File: config.mk
export PLATFORM = ihp-sg13g2
export DESIGN_NAME = mem_access_ctrl
export DESIGN_NICKNAME = d
export VERILOG_FILES = /design/src/rtl/mem_access_ctrl.sv
export SDC_FILE = /design/constraint.sdc
export NUM_CORES = 1
export LEC_CHECK = 0
export CORE_ASPECT_RATIO = 0.8
export CORE_MARGIN = 24
export CORE_UTILIZATION = 50
export CTS_CLUSTER_DIAMETER = 120
export DETAILED_ROUTE_END_ITERATION = 8
export DONT_BUFFER_PORTS = 1
export GPL_ROUTABILITY_DRIVEN = 1
export PLACE_DENSITY_LB_ADDON = 0.12
export SLEW_MARGIN = 20
export SYNTH_ARGS = -nofsm -noshare
export SYNTH_HDL_FRONTEND = slang
export SYNTH_SLANG_ARGS = --single-unit
File: constraint.sdc
create_clock -name CLK -period 1.2 [get_ports CLK]
set_input_delay 0.12 -clock CLK [delete_from_list [all_inputs] [get_ports CLK]]
set_output_delay 0.12 -clock CLK [all_outputs]
set_load 0.05 [all_outputs]
File: src/rtl/mem_access_ctrl.sv
// Memory-stage access controller: issues one non-repeating data cache request
// per instruction sitting in the EX/MEM latch, holds the returned load word
// until the pipeline advances, drives the pipeline advance enable, converts a
// drained halt into a sticky processor halt and keeps saturating debug counts.
//
// state  | meaning
// -------+---------------------------------------------------------------
// IDLE   | no access outstanding; a new request is issued combinationally
// REQ    | request held to the cache, waiting for dhit_i
// DONE   | access completed, waiting for the pipeline to advance
// HALTED | processor halted, all traffic stopped until reset
module mem_access_ctrl (
  input  logic        CLK,
  input  logic        nRST,
  input  logic        dREN_i,
  input  logic        dWEN_i,
  input  logic [31:0] addr_i,
  input  logic [31:0] store_i,
  input  logic        halt_i,
  input  logic        ihit_i,
  input  logic        dhit_i,
  input  logic [31:0] dmemload_i,
  output logic        dmemREN,
  output logic        dmemWEN,
  output logic [31:0] dmemaddr,
  output logic [31:0] dmemstore,
  output logic [31:0] load_o,
  output logic        pipe_en,
  output logic        halt,
  output logic [15:0] load_cnt,
  output logic [15:0] store_cnt
);

  typedef enum logic [1:0] {
    IDLE   = 2'd0,
    REQ    = 2'd1,
    DONE   = 2'd2,
    HALTED = 2'd3
  } state_t;

  state_t      state_q, state_d;
  logic [31:0] hold_q, hold_d;
  logic [15:0] load_cnt_q, load_cnt_d;
  logic [15:0] store_cnt_q, store_cnt_d;

  logic mem_op;
  logic req_phase;
  logic acc_done;
  logic leave_ok;
  logic unused_addr_lsb;

  // Request qualification shared by outputs, next-state and counters.
  always_comb begin
    mem_op    = dREN_i | dWEN_i;
    req_phase = (state_q == IDLE) || (state_q == REQ);
    acc_done  = req_phase & mem_op & dhit_i;
  end

  // Cache request, advance permission and load data steering.
  always_comb begin
    dmemREN   = req_phase & dREN_i & ~dWEN_i;
    dmemWEN   = req_phase & dWEN_i;
    dmemaddr  = {addr_i[31:2], 2'b00};
    dmemstore = store_i;
    load_o    = (state_q == DONE) ? hold_q : dmemload_i;
    pipe_en   = ihit_i & (~mem_op | dhit_i | (state_q == DONE))
                & (state_q != HALTED) & ~halt_i;
    halt      = (state_q == HALTED);
    load_cnt  = load_cnt_q;
    store_cnt = store_cnt_q;
  end

  // Byte offset is dropped: the cache is word addressed.
  assign unused_addr_lsb = ^addr_i[1:0];

  // A pending halt blocks pipe_en, so it also releases a finished access
  // back to IDLE; otherwise the access could never retire and the halt
  // would never be reconsidered.
  assign leave_ok = pipe_en | halt_i;

  // Next-state logic.
  always_comb begin
    state_d = state_q;
    case (state_q)
      IDLE: begin
        if (halt_i && !mem_op) begin
          state_d = HALTED;
        end else if (mem_op) begin
          if (dhit_i) state_d = leave_ok ? IDLE : DONE;
          else        state_d = REQ;
        end
      end
      REQ: begin
        if (dhit_i) state_d = leave_ok ? IDLE : DONE;
      end
      DONE: begin
        if (leave_ok) state_d = IDLE;
      end
      HALTED: state_d = HALTED;
      default: state_d = IDLE;
    endcase
  end

  // Load capture and saturating completion counters.
  always_comb begin
    hold_d      = hold_q;
    load_cnt_d  = load_cnt_q;
    store_cnt_d = store_cnt_q;
    if (acc_done) begin
      hold_d = dmemload_i;
      if (dWEN_i) begin
        if (store_cnt_q != 16'hFFFF) store_cnt_d = store_cnt_q + 16'd1;
      end else begin
        if (load_cnt_q != 16'hFFFF) load_cnt_d = load_cnt_q + 16'd1;
      end
    end
  end

  // State and data registers.
  always_ff @(posedge CLK or negedge nRST) begin
    if (!nRST) begin
      state_q     <= IDLE;
      hold_q      <= 32'h0;
      load_cnt_q  <= 16'h0;
      store_cnt_q <= 16'h0;
    end else begin
      state_q     <= state_d;
      hold_q      <= hold_d;
      load_cnt_q  <= load_cnt_d;
      store_cnt_q <= store_cnt_d;
    end
  end

endmodule

==> impl_results.md, run 1 <==
* Status: finished with violations
* Failing checks: max-fanout violations, negative setup slack
* Routability congestion estimate at 0.5459
* CP Class: flop to output pin
* Die H at 149.2 um
* Ant diodes at 0
* Clock latency on the worst-skew pair at 0.33 ns
* Min-Delay Path Class: primary input to flop
* Slew headroom at 87.31%
* Unique masters post-synth at 28
* Mapped Cells at 351
* Crit path max-delay family: buffers and inverters
* Drt drc at 0
* CTS tree: built
* Share of layout cells above drive strength 1 at 22.05%
* N_taps at 0
* GRT Total Usage at 7.153%
* Least-Margin Pin Slew at 0.3182 ns
* Type of element capturing the critical path: output pin
* Routed length per instance at 32.05 um
* WP data arrival at 1.13 ns
* Via-to-Cell Ratio at 6.105
* Pre-CTS WS at 0.05870 ns
* Post-Layout Cell Count at 440
* Power per cell area at 1123 nW/um^2
* Final Cycle Share at 103.9%
* Crit-path max FO at 8
* Final setup viols at 30
* Final wirelength at 14,100 um
* Vias in the first global route at 2,861
* Pins over their fanout limit at 3
* CP Cell Sequence: buf_8 -> nand2_2 -> buf_8 -> buf_16 -> mux2_1 -> buf_8
* Slowest Stage Delay on Critical Path at 0.19 ns
* Worst-case clock buffer depth at 2
* Fin nets at 530
* CTS root buf: buf_4
* Final min period at 1.246 ns
* Dpl hpwl at 9540 um
* IO buf count at 0
* Vias at 2,686
* Post-Syn Area at 6398 um^2
* Worst Path Buf+Inv at 4
* Max Freq at 802.4 MHz
* Mean Syn Cell Area at 18.23 um^2
* Initial antenna violation count at 0
* Largest net degree at the start of global routing at 67
* Core ar. at 12,410 um^2
* RSZ-0062 raised after global routing: yes
* GR Overflow Total at 0
* GR Util Metal2 at 17.79%
* Most common cell type on the critical path: buf_8
* Final instance area at 8344 um^2
* Metal4 Track Usage GR at 0.3853%
* Setup WS post-layout at -0.04622 ns
* Worst Path Required at 1.08 ns
* Max Clock Skew at 0.004565 ns
* Io pins at 235
* Row count at 26
* GRT busiest layer: Metal2
* Sink Count at 66
* Num CTS Buffers at 17
* Seq cells post-synth at 66
* Max cap viols at 0
* Die Wd at 174.5 um
* Placed Cells at 353
* Worst vdd ir at 14.28 mV
* P&R area growth vs syn at 30.43%
* Final Util at 67.26%
* Slew Limit Fails at 0
* Die Area at 26,030 um^2
* First-pass GRT wire length at 20,520 um
* Lkg Pwr at 334.8 nW
* Final ANT Viol Nets at 0
* H-tree levels at 4
* Startpoint types: flop
* Yosys warns at 1
* CTS clk-pin slew, worst paths at 0.03 ns
* Sequential area share after synthesis at 50.54%
* CP max-delay cell: dfrbpq_2
* Initial core utilization at 51.56%
* Filler Cells Inserted at 551
* DRT Pass-1 Iters at 4
* Final hold vios at 0
* Metal3 Use GR at 11.29%
* Initial drt markers at 164
* Main synth FF type: dfrbpq_1
* Placed cell area at 6757 um^2
## where the power goes
group / switching [mW] / internal, mW / total [mW]
Clock: 0.652 / 1.05 / 1.70
Sequential: 0.240 / 3.99 / 4.23
Combinational: 1.83 / 1.61 / 3.44
## worst register-to-register path, delay by kind of cell, from the launching register on
family        cells  stage delay (ns)
mux               1             0.16
buf+inv           3             0.30
simple gates      3             0.41
flops             1             0.19
## final timing paths
path	start	end	slack, ns	cells past startpoint
worst max-delay path	state_q[1]$_DFFE_PN0P_	load_o[6]	-0.05	6
worst min-delay path	dWEN_i	store_cnt[11]$_DFFE_PN0P_	0.08	4
worst max register to register	state_q[1]$_DFFE_PN0P_	store_cnt[14]$_DFFE_PN0P_	0.02	7
worst min register to register	load_cnt[9]$_DFFE_PN0P_	load_cnt[9]$_DFFE_PN0P_	0.31	1
max in group asynchronous	nRST	hold_q[8]$_DFFE_PN0P_	0.60	3
min in group asynchronous	nRST	state_q[0]$_DFFE_PN0P_	0.45	2
## cells by family after synthesis
logic type	after synthesis	synth area share [%]
simple gates	99	14.35
buf+inv	81	9.331
mux	69	19.57
flops	66	50.54
compound gates	22	3.147
xor+xnor	13	2.950
other cells	1	0.1134
## synth_stat cells, types with 6 or more instances
library cell	number	area (um^2)
nor3_1	6	54.43
xnor2_1	10	145.2
and2_1	7	63.50
a21oi_1	17	154.2
nor2_1	17	123.4
nand2_1	14	101.6
inv_1	8	43.55
buf_1	68	493.5
dfrbpq_1	66	3233
nor4_1	7	76.20
mux2_1	69	1252
nand4_1	13	141.5
nand2b_1	9	81.65
nand3_1	11	99.79
## metrics by stage
step | power [mW] | hold slack [ns] | TNS, ns
finish | 9.375 | 0.07569 | -0.6326
global route | 9.770 | 0.09933 | -3.604
CTS | 9.198 | -0.09900 | -0.8529
detailed placement | 7.188 | 0.2402 | 0
global placement | 7.151 | 0.2402 | 0
floorplan | 6.520 | 0.2170 | 0
## flip-flops by register name (all words and copies together), names as in the netlist
name	flops
store_cnt	16
hold_q	32
load_cnt	16
state_q	2
## cell usage in the layout (no fill, tap or decap)
| master | count |
|---|---|
| buf_16 | 3 |
| mux2_2 | 15 |
| nand3_1 | 11 |
| buf_4 | 2 |
| nand2_1 | 13 |
| tielo | 2 |
| or2_1 | 2 |
| and2_1 | 7 |
| o21ai_1 | 4 |
| buf_2 | 6 |
| xor2_1 | 3 |
| nand2b_1 | 8 |
| nand2_2 | 1 |
| buf_1 | 54 |
| inv_1 | 21 |
| or4_1 | 1 |
| nor3_1 | 3 |
| dlygate4sd3_1 | 38 |
| dfrbpq_2 | 9 |
| or2_2 | 1 |
| nand2b_2 | 1 |
| xnor2_1 | 10 |
| nor2_2 | 3 |
| nand4_1 | 13 |
| dfrbpq_1 | 57 |
| a21oi_1 | 17 |
| nor4_2 | 7 |
| inv_2 | 1 |
| mux2_1 | 54 |
| a22oi_1 | 1 |
| nand3b_1 | 1 |
| nor3_2 | 4 |
| nor2b_1 | 4 |
| nor2_1 | 16 |
| or3_1 | 2 |
| nor4_1 | 1 |
| buf_8 | 44 |
## layer usage
layer   routed length (um)  vias to the layer above
Metal4                 249                        0
Metal5                   0                        -
Metal2                7749                     1248
Metal3                6102                       68
Metal1                   -                     1370
## timing repair
action                     4_1_cts  5_1_grt
setup buffers                    5       10
hold endpoints to repair       100       38
hold buffers                    36        4
resized for setup               29       24
gates cloned                     0        0
setup endpoints to repair       33       88
pin swaps                        1        7
## cell type report
cell class              count  area [um^2]  share of cell area (%)
clock buffers              18        399.2                   4.784
clock inverters            14        76.20                  0.9132
inverters                   8        45.36                  0.5436
multi-input cells         203         2689                   32.22
flip-flops and latches     66         3250                   38.94
tie cells                   2        14.52                  0.1740
repair buffers            129         1871                   22.42
(Power assumes the default switching activity.)
==> run 2, diff against run 1 <==
--- a/config.mk
+++ b/config.mk
@@ -12,6 +12,7 @@
 export DETAILED_ROUTE_END_ITERATION = 8
 export DONT_BUFFER_PORTS = 1
 export GPL_ROUTABILITY_DRIVEN = 1
+export MAX_ROUTING_LAYER = Metal4
 export PLACE_DENSITY_LB_ADDON = 0.12
 export SLEW_MARGIN = 20
 export SYNTH_ARGS = -nofsm -noshare
==> impl_results.md, run 2 (synthesis gave the netlist of run 1 again) <==
* Status: finished with violations
* Failing checks: max-fanout violations, negative setup slack
* CTS root buf: buf_4
* Worst-case clock buffer depth at 2 (unchanged)
* Slew headroom at 87.67% (+0.36 points)
* CTS clk-pin slew, worst paths at 0.03 ns (about the same)
* Pins over their fanout limit at 3 (unchanged)
* Final instance area at 8383 um^2 (+0.46%)
* Vias in the first global route at 2,881 (+0.70%)
* IO buf count at 0 (unchanged)
* Final wirelength at 14,140 um (+0.30%)
* Vias at 2,750 (+2.4%)
* Final Cycle Share at 103.5% (-0.38 points)
* GR Overflow Total at 0 (unchanged)
* Routability congestion estimate at 0.6798 (+25%)
* Clock latency on the worst-skew pair at 0.33 ns (about the same)
* Drt drc at 0 (unchanged)
* Final min period at 1.242 ns (-0.004514 ns)
* Total Power at 9.421 mW (+0.50%)
* Worst Hold Launch: dhit_i
* Initial core utilization at 51.56% (unchanged)
* Final ANT Viol Nets at 0 (unchanged)
* GRT Total Usage at 9.966% (+2.8 points)
* Io pins at 235 (unchanged)
* Routed length per instance at 32.00 um (-0.15%)
* Final Util at 67.56% (+0.31 points)
* Worst-case hold slack at 0.03993 ns (-0.03576 ns)
* Crit-path max FO at 8 (unchanged)
* Row count at 26 (unchanged)
* Most frequent cells in the layout: dfrbpq_1 (57), mux2_1 (54), buf_1 (52)
* Initial drt markers at 122 (-26%)
* Fin nets at 532 (+0.38%)
* Core ar. at 12,410 um^2 (unchanged)
* Setup TNS at -0.6372 ns (-0.004614 ns)
* CP max-delay cell: dfrbpq_2
* RSZ-0062 raised after global routing: yes
* CP Class: flop to output pin
* Die Area at 26,030 um^2 (unchanged)
* N_taps at 0 (unchanged)
* Die Wd at 174.5 um (unchanged)
* Filler Cells Inserted at 549 (-0.36%)
* Least-Margin Pin Slew at 0.3093 ns (-0.008943 ns)
* Via-to-Cell Ratio at 6.222 (+1.9%)
* FF+latch area at 3250 um^2 (unchanged)
* Ant diodes at 0 (unchanged)
* Slew Limit Fails at 0 (unchanged)
* Max cap viols at 0 (unchanged)
* Power per cell area at 1124 nW/um^2 (about the same)
* Largest net degree at the start of global routing at 67 (unchanged)
* Worst vdd ir at 14.25 mV (-0.22%)
* Commonest non-fill, non-tap cell in the layout: dfrbpq_1
* Critical R2R Launch: state_q[1]$_DFFE_PN0P_
* Final hold vios at 0 (unchanged)
* Post-Layout Cell Count at 442 (+0.45%)
* Max reg flops at 32 (unchanged)
* Min-Delay Path Class: primary input to flop
* Type of element capturing the critical path: output pin
* CTS tree: built
* Crit path max-delay family: buffers and inverters
* P&R area growth vs syn at 31.03%
* Share of layout cells above drive strength 1 at 23.53% (+1.5 points)
* Worst Path Required at 1.08 ns (about the same)
* Lkg Pwr at 333.2 nW (-0.48%)
* Max Freq at 805.3 MHz (+0.36%)
* Reg with most FFs: hold_q
* Dpl hpwl at 9540 um (unchanged)
* DRT Pass-1 Iters at 4 (unchanged)
* Num CTS Buffers at 17 (unchanged)
* Placed cell area at 6757 um^2 (unchanged)
* Most common cell type on the critical path: buf_8
* Pre-CTS WS at 0.05870 ns (unchanged)
* CP Cell Sequence: buf_8 -> nand2_2 -> buf_8 -> buf_16 -> mux2_1 -> buf_8
* Sink Count at 66 (unchanged)
* Slowest Stage Delay on Critical Path at 0.19 ns (about the same)
* Setup WS post-layout at -0.04171 ns (+0.004514 ns)
* H-tree levels at 4 (unchanged)
* Area occupied by multi-input gates at 2700 um^2 (+0.40%)
* Worst Path Buf+Inv at 4 (unchanged)
* Initial antenna violation count at 0 (unchanged)
* Placed Cells at 353 (unchanged)
* Final setup viols at 32 (+6.7%)
* Startpoint types: flop
* First-pass GRT wire length at 20,550 um (+0.14%)
* Die H at 149.2 um (unchanged)
* Max Clock Skew at 0.004292 ns (-0.0002726 ns)
* Worst setup startpoint: state_q[1]$_DFFE_PN0P_
* WP data arrival at 1.12 ns (about the same)
[run 2: repair_timing]
| item | 4_1_cts | 5_1_grt |
|---|---|---|
| endpoints found under the hold margin | 100 | 39 |
| setup buffers | 5 | 13 |
| endpoints found under the setup margin | 33 | 89 |
| hold buffers | 36 | 3 |
| pin swaps | 1 | 10 |
| gates resized for setup | 29 | 33 |
[run 2: path summary, 6_finish.rpt]
kind	endpoint	slack [ns]	cells after the start
hold / removal	state_q[0]$_DFFE_PN0P_	0.04	4
min in group asynchronous	load_cnt[9]$_DFFE_PN0P_	0.44	2
hold reg to reg	load_cnt[9]$_DFFE_PN0P_	0.31	1
setup / recovery	load_o[6]	-0.04	6
setup reg to reg	store_cnt[14]$_DFFE_PN0P_	-0.04	8
max in group asynchronous	hold_q[28]$_DFFE_PN0P_	0.59	3
[run 2: layout make-up]
| cell class | count | area share [%] |
|---|---|---|
| multi-input cells | 203 | 32.21 |
| clock buffers | 18 | 4.762 |
| tie cells | 2 | 0.1732 |
| flip-flops and latches | 66 | 38.77 |
| repair buffers | 131 | 22.64 |
| inverters | 8 | 0.5411 |
| clock inverters | 14 | 0.9091 |
[run 2: worst register-to-register path, stage by stage, from the launching register on]
cell and delay, ns:
dfrbpq_2 0.19, buf_1 0.08, buf_8 0.08, buf_8 0.07
nand3b_1 0.17, nor2_2 0.15, buf_2 0.13, nand3_1 0.09
mux2_1 0.16
[run 2: report_power, final]
group / total, mW / internal (mW) / switching [mW]
registers: 4.23 / 3.99 / 0.236
logic: 3.49 / 1.65 / 1.84
clock network: 1.70 / 1.05 / 0.654
total: 9.42 / 6.69 / 2.73
[run 2: routing by layer]
layer / vias to the layer above / routed length, um / track usage [%]
Metal4: 0 / 346 / 0.3853
Metal5: - / 0 / -
Metal2: 1297 / 7663 / 17.64
Metal3: 79 / 6135 / 11.41
Metal1: 1374 / - / -
